**config.mk**
```make
export PLATFORM = asap7
export DESIGN_NAME = proto_serialize
export DESIGN_NICKNAME = d
export VERILOG_FILES = /design/src/rtl/proto_serialize.sv
export SDC_FILE = /design/constraint.sdc
export NUM_CORES = 1
export LEC_CHECK = 0
export BUFFER_PORTS_ARGS = -buffer_cell BUFx2_ASAP7_75t_R
export CORE_AREA = 1 1 14 12.9
export CORNER = TC
export CTS_BUF_LIST = BUFx4_ASAP7_75t_R BUFx8_ASAP7_75t_R
export CTS_CLUSTER_DIAMETER = 20
export DETAILED_ROUTE_END_ITERATION = 10
export DIE_AREA = 0 0 15 13.9
export PLACE_DENSITY = 0.92
export SLEW_MARGIN = 20
export SYNTH_ARGS = -nofsm -noshare
export SYNTH_HDL_FRONTEND = slang
export SYNTH_SLANG_ARGS = --single-unit
```
**constraint.sdc**
```tcl
# times in ps, capacitances in fF
create_clock -name clk_i -period 520 [get_ports clk_i]
set_input_delay 104 -clock clk_i [delete_from_list [all_inputs] [get_ports clk_i]]
set_output_delay 104 -clock clk_i [all_outputs]
set_load 3 [all_outputs]
```
**src/rtl/proto_serialize.sv**
```systemverilog
// Protobuf wire-format field encoder: one field descriptor in, key varint plus
// value bytes out through a single-entry output register with valid/ready flow.
module proto_serialize #(
  parameter int MAX_VARINT_BYTES = 10,
  parameter int LEN_W            = 16
) (
  input  logic        clk_i,
  input  logic        reset_i,
  input  logic        field_valid_i,
  output logic        field_ready_o,
  input  logic [4:0]  fieldNumber_i,
  input  logic [2:0]  wireType_i,
  input  logic [63:0] field_val_i,
  input  logic [7:0]  data_i,
  input  logic        data_valid_i,
  output logic        data_ready_o,
  output logic [7:0]  protoStream_o,
  output logic        protoStream_valid_o,
  input  logic        protoStream_ready_i,
  output logic        field_done_o,
  output logic        error_o
);

  localparam int IDX_W = (MAX_VARINT_BYTES > 8) ? $clog2(MAX_VARINT_BYTES + 1) : 4;

  typedef enum logic [2:0] {IDLE, KEY, VARINT, FIXED, LEN, PAYLOAD} state_t;

  state_t           r_state,     w_state_nxt;
  logic [7:0]       r_out,       w_out_nxt;
  logic             r_out_valid, w_out_valid_nxt;
  logic [2:0]       r_wt,        w_wt_nxt;
  logic [63:0]      r_rem,       w_rem_nxt;
  logic [IDX_W-1:0] r_idx,       w_idx_nxt;
  logic [LEN_W-1:0] r_cnt,       w_cnt_nxt;
  logic             r_fin,       w_fin_nxt;
  logic             r_err,       w_err_nxt;

  logic        w_can_load;
  logic        w_done;
  logic        w_vlast;
  logic        w_wt_ok;
  logic        w_data_ready;
  logic [63:0] w_rem_shr;
  logic [7:0]  w_key;

  function automatic state_t value_state(input logic [2:0] wt);
    case (wt)
      3'd0:    value_state = VARINT;
      3'd2:    value_state = LEN;
      default: value_state = FIXED;
    endcase
  endfunction

  always_comb begin
    // NOTE: every signal written here gets a default first, so no latch is inferred.
    w_can_load   = !r_out_valid || protoStream_ready_i;
    w_done       = r_fin && r_out_valid && protoStream_ready_i && !reset_i;
    w_rem_shr    = r_rem >> 7;
    w_vlast      = (w_rem_shr == 64'd0) || (r_idx == IDX_W'(MAX_VARINT_BYTES - 1));
    w_key        = {fieldNumber_i, wireType_i};
    w_wt_ok      = (wireType_i == 3'd0) || (wireType_i == 3'd1) ||
                   (wireType_i == 3'd2) || (wireType_i == 3'd5);
    w_data_ready = (r_state == PAYLOAD) && !r_fin && w_can_load && !reset_i;

    w_state_nxt     = r_state;
    w_out_nxt       = r_out;
    w_out_valid_nxt = r_out_valid && !protoStream_ready_i;
    w_wt_nxt        = r_wt;
    w_rem_nxt       = r_rem;
    w_idx_nxt       = r_idx;
    w_cnt_nxt       = r_cnt;
    w_fin_nxt       = r_fin;
    w_err_nxt       = 1'b0;

    case (r_state)
      IDLE: begin
        if (field_valid_i) begin
          if (w_wt_ok && (fieldNumber_i != 5'd0)) begin
            // The first key varint byte equals the key itself: bit 7 doubles as the continuation flag.
            w_out_nxt       = w_key;
            w_out_valid_nxt = 1'b1;
            w_wt_nxt        = wireType_i;
            w_rem_nxt       = (wireType_i == 3'd2) ? 64'(field_val_i[LEN_W-1:0]) : field_val_i;
            w_cnt_nxt       = field_val_i[LEN_W-1:0];
            w_idx_nxt       = (wireType_i == 3'd1) ? IDX_W'(8) :
                              (wireType_i == 3'd5) ? IDX_W'(4) : '0;
            w_fin_nxt       = 1'b0;
            w_state_nxt     = w_key[7] ? KEY : value_state(wireType_i);
          end else begin
            w_err_nxt = 1'b1;
          end
        end
      end
      KEY: begin
        if (w_can_load) begin
          w_out_nxt       = 8'h01;
          w_out_valid_nxt = 1'b1;
          w_state_nxt     = value_state(r_wt);
        end
      end
      VARINT, LEN: begin
        if (!r_fin && w_can_load) begin
          w_out_nxt       = {!w_vlast, r_rem[6:0]};
          w_out_valid_nxt = 1'b1;
          w_rem_nxt       = w_rem_shr;
          w_idx_nxt       = r_idx + IDX_W'(1);
          if (w_vlast) begin
            if ((r_state == LEN) && (r_cnt != '0)) begin
              w_state_nxt = PAYLOAD;
            end else begin
              w_fin_nxt = 1'b1;
            end
          end
        end
      end
      FIXED: begin
        if (!r_fin && w_can_load) begin
          w_out_nxt       = r_rem[7:0];
          w_out_valid_nxt = 1'b1;
          w_rem_nxt       = r_rem >> 8;
          w_idx_nxt       = r_idx - IDX_W'(1);
          if (r_idx == IDX_W'(1)) begin
            w_fin_nxt = 1'b1;
          end
        end
      end
      PAYLOAD: begin
        if (w_data_ready && data_valid_i) begin
          w_out_nxt       = data_i;
          w_out_valid_nxt = 1'b1;
          w_cnt_nxt       = r_cnt - LEN_W'(1);
          if (r_cnt == LEN_W'(1)) begin
            w_fin_nxt = 1'b1;
          end
        end
      end
      default: w_state_nxt = IDLE;
    endcase

    // r_fin marks the byte held in the output register as the field's last one.
    if (w_done) begin
      w_state_nxt = IDLE;
      w_fin_nxt   = 1'b0;
    end
  end

  always_ff @(posedge clk_i) begin
    // NOTE: sequential state is updated with non-blocking assignments only.
    if (reset_i) begin
      r_state     <= IDLE;
      r_out       <= '0;
      r_out_valid <= 1'b0;
      r_wt        <= '0;
      r_rem       <= '0;
      r_idx       <= '0;
      r_cnt       <= '0;
      r_fin       <= 1'b0;
      r_err       <= 1'b0;
    end else begin
      r_state     <= w_state_nxt;
      r_out       <= w_out_nxt;
      r_out_valid <= w_out_valid_nxt;
      r_wt        <= w_wt_nxt;
      r_rem       <= w_rem_nxt;
      r_idx       <= w_idx_nxt;
      r_cnt       <= w_cnt_nxt;
      r_fin       <= w_fin_nxt;
      r_err       <= w_err_nxt;
    end
  end

  assign field_ready_o       = (r_state == IDLE) && !reset_i;
  assign data_ready_o        = w_data_ready;
  assign protoStream_o       = r_out;
  assign protoStream_valid_o = r_out_valid;
  assign field_done_o        = w_done;
  assign error_o             = r_err;

endmodule

```
==> results.cfg, run 1 <==
[timing]
fin_setup_tns_ps = 0
fin_crit_sh_pct = 81.8
hold_viol_final = 0
skew_ps = 5.27
fmax_mhz = 2350
slew_violations = 0
setup_viol = 0
finalWorstPathRequiredPeriod_ps = 425
worst_pin_slew_ps = 179
fin_ws_ps = 94.7
grt_setup_unrepaired = false
worst_hold_slack_ps = 55.3
slew_headroom_pct = 43.9

[synth]
synthArstFlopShare_pct = 0
netlist_area_sq_um = 92.4
synth_compound_area_share_pct = 36.3
synth_comb_area_leader = compound AO/OA/AOI/OAI gates
syn-num-nets = 832
synthAdderAreaFrac_pct = 0
synthCells = 747
synth_xor_xnor_area_share_pct = 0.347
yosysSeqAreaShare_pct = 31.9
synth-simple-area-share_pct = 20.6
ys_types = 36
synth-seq-cells = 101
yosys_most_used_dff = DFFHQNx1
avgSynthCellArea_sq_um = 0.124
yosysWarnings = 1

[worst_setup_path]
slowest_delay_ps = 73
critPathRequiredTime_ps = 416
worstSetupPathType = flop to output port
arrival_ps = 321
worstPathMaxFanout = 15
worstSetupEndpointType = output port
crit_slowest_cell = AND3x1
cp-start-kind = flop
crit_chain = BUFx3 -> INVx1 -> AND3x1 -> AND2x2 -> BUFx2

[drt]
routed_wl_um = 2100
viasPerCell = 8.52
dr.first_iter.drc_count = 230
drc = 0
ant_nets = 0
first_pass_iters = 4
wl_per_cell_um = 2.34
num_vias = 7666

[clock_network]
h-tree-depth = 3
clk_latency_ps = 68
path_clk_slew_ps = 30
cts_buffers = 9
ctsResizeCount = 0
cts_setup_buffers = 0
clockBufferDepth = 2
cts_hold_buf = 0
cts-root-buf = BUFx4
cts_tree = done
cts_sinks = 101

[grt]
grt_overflow = 0
grt_pass1_vias = 6982
grt_usage_pct = 12.0
grt_pass1_wl_um = 3320
grt_max_degree = 79

[floorplan]
die_area_sq_um = 209
die_h_um = 13.9
rows = 43
die_w_um = 15
core_area_sq_um = 150
initial_utilization_pct = 61.4
io_pins = 98

[final_layout]
diodes = 0
layout.nets = 896
fin_util_pct = 66.3
drive_above_1_share_pct = 38.6
syn2layout_area_growth_pct = 7.95
fillers = 764
final_cell_mix = INVx1 (118), DFFHQNx1 (101), BUFx2 (97), OA211x2 (76), NAND2x1 (68)
final_common_cell = INVx1
post-route-cell-area_sq_um = 99.8

[power]
p_leak_nw = 79.7
peakVddDrop_uv = 4410
power.density_nw_per_um2 = 12800

[outcome]
status = finished clean

[hold_path]
hold_path_class = flop to flop

[place]
portBuffers = 97
dp_hpwl_um = 1520
place_ws_ps = 82.6
postPlaceCellArea_sq_um = 98.4
gp_congestion = 0.578

[flow_run]
maxCapViolCount = 0
-- power breakdown --
part / leakage [nW] / switching, mW / internal [mW]
clock network: 1.65 / 0.0763 / 0.0410
registers: 22.7 / 0.0878 / 0.366
logic: 55.3 / 0.369 / 0.341
total: 79.7 / 0.533 / 0.748
-- cell families after synthesis --
kind of cell    Yosys count
simple gates            208
xor+xnor                  2
flops                   101
compound gates          261
buf+inv                 175
-- stage by stage --
stage	cells	total power, mW
2_1_floorplan	747	1.11
3_3_place_gp	886	1.14
3_5_place_dp	886	1.16
4_1_cts	900	1.27
5_1_grt	900	1.32
6_report	900	1.28
-- final timing paths --
kind	cells after the start	slack, ps	to	startpoint
max	5	95	data_ready_o	r_state[0]$_SDFFE_PP0P_
max reg2reg	8	108	r_cnt[0]$_SDFFE_PP0P_	r_state[0]$_SDFFE_PP0P_
min	1	55	r_cnt[11]$_SDFFE_PP0P_	r_cnt[11]$_SDFFE_PP0P_
min reg2reg	1	55	r_cnt[11]$_SDFFE_PP0P_	r_cnt[11]$_SDFFE_PP0P_
-- metal layers --
layer | routed length (um) | GRT usage [%] | up-vias
M7 | 0 | 0 | -
M6 | 0 | 0 | 0
M5 | 96 | 3.89 | 0
M4 | 251 | 2.83 | 112
M3 | 1050 | 24.3 | 662
M2 | 708 | 27.5 | 4033
M1 | - | - | 2859
-- sequential cells by signal, summed over array words and instances, names as in the netlist --
signal,flops
r_rem,64
r_idx,4
protoStream_valid_o,1
r_state,3
r_fin,1
r_wt,3
r_cnt,16
error_o,1
protoStream_o,8
-- cells in the mapped netlist (all sizes together), types with 22 or more instances --
master | count | share of area [%]
AND3 | 28 | 2.7
AO21 | 29 | 2.8
NAND2 | 68 | 6.4
NOR2 | 30 | 2.8
OA211 | 76 | 9.6
DFFHQN | 101 | 32
OA222 | 38 | 7.2
INV | 119 | 5.6
BUF | 56 | 5.3
OA21 | 36 | 4.0
AND2 | 22 | 2.1
AND4 | 22 | 2.4
-- final cells by class --
class / instances / area (sq um) / area share [%]
Clock buffer: 10 / 1.09 / 1.10
Inverter: 119 / 5.22 / 5.23
Clock inverter: 4 / 0.306 / 0.307
Tap cell: 86 / 2.51 / 2.51
Timing Repair Buffer: 109 / 8.30 / 8.32
Multi-Input combinational cell: 471 / 52.9 / 53.0
Sequential cell: 101 / 29.5 / 29.5
-- critical path, delay by kind of cell (launching register included) --
kind                   cells  cell delay (ps)
buffers and inverters      3               92
flip-flops                 1               53
AND/OR/NAND/NOR            2              106
No activity file was read; power rests on OpenSTA's default activity.
==> run 2: changes to the inputs <==
Settings changed: CORE_AREA 1 1 14 12.9 to 1 1 14.2 13.1, DIE_AREA 0 0 15 13.9 to 0 0 15.2 14.1, PLACE_DENSITY 0.92 to 0.9.
Clock period 520 ps to 418 ps, I/O delays scaled along.
==> run 2 against run 1 <==
  * Core utilization shrank 1.7 points
  * Register-to-register slack lost 62 ps
  * Final cell count grew 1.3%
  * Combinational power grew 25%
  * Clock-buffer cell count shrank 1
  * Via count shrank 1.9%
  * Critical endpoint unchanged
  * Largest cell class unchanged
  * Highest routed layer unchanged
==> results.cfg, run 2 (same netlist as run 1, synthesis figures left out) <==
[outcome]
status = finished clean

[timing]
slew_headroom_pct = 43.8
fin_crit_sh_pct = 94.2
worst_hold_slack_ps = 38.6
grt_setup_unrepaired = false
fin_ws_ps = 24.4
hold_viol_final = 0
fmax_mhz = 2540
worst_pin_slew_ps = 180
setup_viol = 0
fin_setup_tns_ps = 0
skew_ps = 6.34
finalWorstPathRequiredPeriod_ps = 394
slew_violations = 0

[clock_network]
cts-root-buf = BUFx4
cts_setup_buffers = 0
clk_latency_ps = 70
ctsResizeCount = 0
path_clk_slew_ps = 29
cts_buffers = 9
clockBufferDepth = 2
cts_tree = done
cts_hold_buf = 0
cts_sinks = 101
h-tree-depth = 3

[floorplan]
io_pins = 98
die_area_sq_um = 214
rows = 44
die_w_um = 15.2
die_h_um = 14.1
core_area_sq_um = 156
initial_utilization_pct = 59.3

[place]
place_ws_ps = 17.1
dp_hpwl_um = 1490
portBuffers = 97
gp_congestion = 0.551
dpl.cell_count = 896

[flow_run]
maxCapViolCount = 0

[worst_setup_path]
worstSetupEndpointType = output port
cp-start-kind = flop
arrival_ps = 310
worstRegToRegCells = 7
worstSetupPathType = flop to output port
rr_startpoint = r_state[0]$_SDFFE_PP0P_
crit_slowest_cell = DFFHQNx1
slowest_delay_ps = 81
crit_path_start = r_state[0]$_SDFFE_PP0P_
critPathRequiredTime_ps = 334
worstPathMaxFanout = 10
crit_chain = INVx1 -> AND3x1 -> BUFx3 -> AND2x2 -> BUFx2

[final_layout]
diodes = 0
final_cell_mix = INVx1 (118), DFFHQNx1 (101), BUFx2 (97), OA211x2 (76), NAND2x1 (68)
layout.nets = 904
drive_above_1_share_pct = 39.3
final_common_cell = INVx1
syn2layout_area_growth_pct = 9.04
fin_util_pct = 64.6
regMostFlops = r_rem
layout.cells.non_filler = 912
largest_register_ffs = 64

[drt]
wl_per_cell_um = 2.23
routed_wl_um = 2040
num_vias = 7518
first_pass_iters = 4
drc = 0
ant_nets = 0
viasPerCell = 8.24
dr.first_iter.drc_count = 285

[grt]
grt_max_degree = 78
grt_pass1_vias = 6739
grt_usage_pct = 11.5
grt_pass1_wl_um = 3190
grt_overflow = 0

[hold_path]
min_from = field_valid_i
min_path_cells = 2
hold_path_class = primary input to flop

[power]
peakVddDrop_uv = 4430
power.density_nw_per_um2 = 15900
p_leak_nw = 81.3
==> run 2: worst max-delay path: cells and delay by family (launching register included) <==
family | cells | cell delay [ps]
flip-flops | 1 | 81
buffers and inverters | 3 | 97
AND/OR/NAND/NOR | 2 | 63
==> run 2: stage by stage <==
stage | power, mW | instance area [sq um]
2_1_floorplan | 1.38 | 92.4
3_3_place_gp | 1.44 | 99.2
3_5_place_dp | 1.45 | 99.2
4_1_cts | 1.59 | 101
5_1_grt | 1.66 | 101
6_report | 1.61 | 101
==> run 2: final timing paths <==
check | to | slack (ps)
setup reg to reg | r_rem[13]$_SDFFE_PP0P_ | 46
hold reg to reg | r_cnt[11]$_SDFFE_PP0P_ | 55
setup / recovery | data_ready_o | 24
hold / removal | error_o$_SDFF_PP0_ | 39
==> run 2: final cells by class <==
class,count,area (sq um)
fillers,795,55.1
multi-input cells,471,52.9
flip-flops and latches,101,29.5
inverters,119,5.22
clock inverters,7,0.612
clock buffers,9,0.919
repair buffers,117,9.11
well taps,88,2.57
==> run 2: metal layers <==
metal	wire length (um)	GRT usage, %	share of wire, %
M7	0	0	0
M6	0	0	0
M5	89	3.22	4.4
M4	265	3.40	13
M3	985	22.8	48
M2	698	26.7	34
==> run 2: power by group <==
part | switching, mW | internal (mW) | leakage [nW]
logic | 0.456 | 0.433 | 56.8
registers | 0.109 | 0.455 | 22.7
clock network | 0.105 | 0.0475 | 1.79
total | 0.670 | 0.936 | 81.3
==> run 3: changes to the inputs <==
Settings changed: ABC_AREA from default to 1, CORE_AREA 1 1 14.2 13.1 to 1 1 14.8 13.7, DIE_AREA 0 0 15.2 14.1 to 0 0 15.8 14.7, PLACE_DENSITY 0.9 to 0.89.
==> run 3 against run 2 <==
  * Total power rose by 20%
  * Core utilization fell by 0.63 points
  * Setup slack got worse by 6.8 ps
  * First-iteration DRC count fell by 61%
  * Maximum frequency fell by 1.7%
  * Critical endpoint is now r_rem[18]$_SDFFE_PP0P_
  * Largest cell class unchanged
  * Largest power group unchanged
  * Highest routed layer is now M6
==> results.cfg, run 3 <==
[worst_setup_path]
worstSetupEndpointType = flop
cp-start-kind = flop
cp.depth = 9
slowest_delay_ps = 85
crit_slowest_cell = DFFHQNx2
worstRegToRegCells = 9
arrival_ps = 463
rr_startpoint = r_state[2]$_SDFFE_PP0P_
worstPathMaxFanout = 31
critPathRequiredTime_ps = 480
crit_path_start = r_state[2]$_SDFFE_PP0P_
critical_path.top_delay_family = buffers and inverters
reg2reg_slack_ps = 18
crit_chain = INVx3 -> NOR2x2 -> OAI21x1 -> BUFx4 -> INVx2 -> BUFx4f -> AOI22x1 -> OA21x2 -> AOI21x1
cp_num_buf_inv = 4
worstSetupPathType = flop to flop

[final_layout]
syn2layout_area_growth_pct = 8.50
fillers = 876
regMostFlops = r_rem
largest_register_ffs = 64
diodes = 0
multiInputGateArea_sq_um = 62.3
final_common_cell = AO21x1
regArea_sq_um = 29.5
drive_above_1_share_pct = 23.8
layout.nets = 996
fin_util_pct = 64.0
final_cell_mix = AO21x1 (102), DFFHQNx1 (100), BUFx2 (97), AOI21x1 (89)
post-route-cell-area_sq_um = 109
layout.cells.non_filler = 1007

[floorplan]
initial_utilization_pct = 59.0
rows = 46
die_h_um = 14.7
io_pins = 98
core_area_sq_um = 171
die_w_um = 15.8
die_area_sq_um = 232

[timing]
worst_pin_slew_ps = 149
finalWorstPathRequiredPeriod_ps = 400
setup_viol = 0
fin_setup_tns_ps = 0
worst_hold_slack_ps = 31.9
fmax_mhz = 2500
hold_viol_final = 0
fin_crit_sh_pct = 95.8
skew_ps = 6.34
fin_ws_ps = 17.5
grt_setup_unrepaired = false
slew_violations = 0
slew_headroom_pct = 53.4

[synth]
synth-simple-area-share_pct = 23.0
synth_comb_area_leader = compound AO/OA/AOI/OAI gates
synth_compound_area_share_pct = 38.4
synth-seq-cells = 101
yosys_most_used_dff = DFFHQNx1
synth_xor_xnor_area_share_pct = 0.318
netlist_top_cells_count = AO21x1 (102), DFFHQNx1 (101), AOI21x1 (89), INVx1 (89), NAND2x1 (88)
synthArstFlopShare_pct = 0
yosys.area.top_type_share_pct = 29.2
ys_types = 32
syn-num-nets = 926
netlist_area_sq_um = 101
synth.most_common_cell = AO21x1
synthAdderAreaFrac_pct = 0
avgSynthCellArea_sq_um = 0.120
synthCells = 841
yosysWarnings = 1
synth_area_leader_cell = DFFHQNx1
yosysSeqAreaShare_pct = 29.2
synthTopCellsByArea = DFFHQNx1 (29%), AOI21x1 (10%), AO21x1 (8.8%)

[drt]
maxUsedRoutingLayer = M6
wl_per_cell_um = 2.10
first_pass_iters = 4
ant_nets = 0
wl_m3_um = 1040
m4_length_um = 264
routed_wl_um = 2110
viasPerCell = 7.66
num_vias = 7718
dr.first_iter.drc_count = 111
drc = 0
m2_length_um = 727

[place]
portBuffers = 97
dpl.cell_count = 992
dp_hpwl_um = 1550
place_ws_ps = 4.47
postPlaceCellArea_sq_um = 108
gp_congestion = 0.580

[hold_path]
min_from = field_valid_i
min_path_cells = 2
hold_path_class = primary input to flop

[clock_network]
clk_latency_ps = 70
cts_setup_buffers = 0
h-tree-depth = 3
cts_buffers = 9
cts_sinks = 101
cts-root-buf = BUFx4
clockBufferDepth = 2
path_clk_slew_ps = 31
cts_tree = done

[power]
p_leak_nw = 83.6
power.density_nw_per_um2 = 17600
peakVddDrop_uv = 6620
power.total_mw = 1.93

[grt]
grt_pass1_vias = 7231
grt_pass1_wl_um = 3390
grt_max_degree = 76
grt_overflow = 0
grt_usage_pct = 11.3

[outcome]
status = finished clean

[flow_run]
maxCapViolCount = 0
[run 3: cell count changes in the layout (fill, tap and decap cells not counted), sizes merged, moves of 9 or more]
| cell | delta |
|---|---|
| OAI21 | +30 |
| AOI22 | +12 |
| AO21 | +73 |
| NAND2 | +27 |
| AND5 | -9 |
| AOI221 | +18 |
| NOR2 | +54 |
| OA222 | -38 |
| OA211 | -67 |
| INV | -24 |
| AND4 | -20 |
| AOI21 | +80 |
[run 3: logic make-up after synthesis]
kind of cell / count (synthesis)
xor gates and xnor gates: 2
AOI/OAI and AO/OA: 337
buffers and inverters: 152
and+or+nand+nor: 249
DFF: 101
[run 3: final cells by class]
cell class              count  area share [%]
well taps                  92            2.45
multi-input cells         588            56.9
repair buffers            114            8.12
flip-flops and latches    101            26.9
clock buffers               9           0.839
clock inverters             6           0.719
inverters                  97            4.05
[run 3: repair_timing]
item                                    in CTS  in global routing
gates resized for setup                      0                  4
hold buffers                                 0                  0
endpoints found under the setup margin       0                 24
[run 3: where the power goes]
part / internal (mW) / leakage [nW] / switching, mW
registers: 0.515 / 22.8 / 0.136
logic: 0.423 / 59.1 / 0.702
clock network: 0.0474 / 1.78 / 0.106
total: 0.985 / 83.6 / 0.945
[run 3: final timing paths]
path                             to
min              error_o$_SDFF_PP0_
max reg2reg  r_rem[18]$_SDFFE_PP0P_
max          r_rem[18]$_SDFFE_PP0P_
min reg2reg    r_wt[1]$_SDFFE_PP0P_
[run 3: per-layer routing]
layer  vias to the layer above  global-route usage, %
M3                         562                   23.0
M4                          86                   3.48
M1                        3008                      -
M6                           0                      0
M5                           2                   2.88
M2                        4060                   25.3
M7                           -                      0
[run 3: worst register-to-register path, stage by stage (launching register included)]
cell and delay, ps:
DFFHQNx2 85, INVx3 36, NOR2x2 20, OAI21x1 21
BUFx4 60, INVx2 45, BUFx4f 55, AOI22x1 37
OA21x2 27, AOI21x1 10
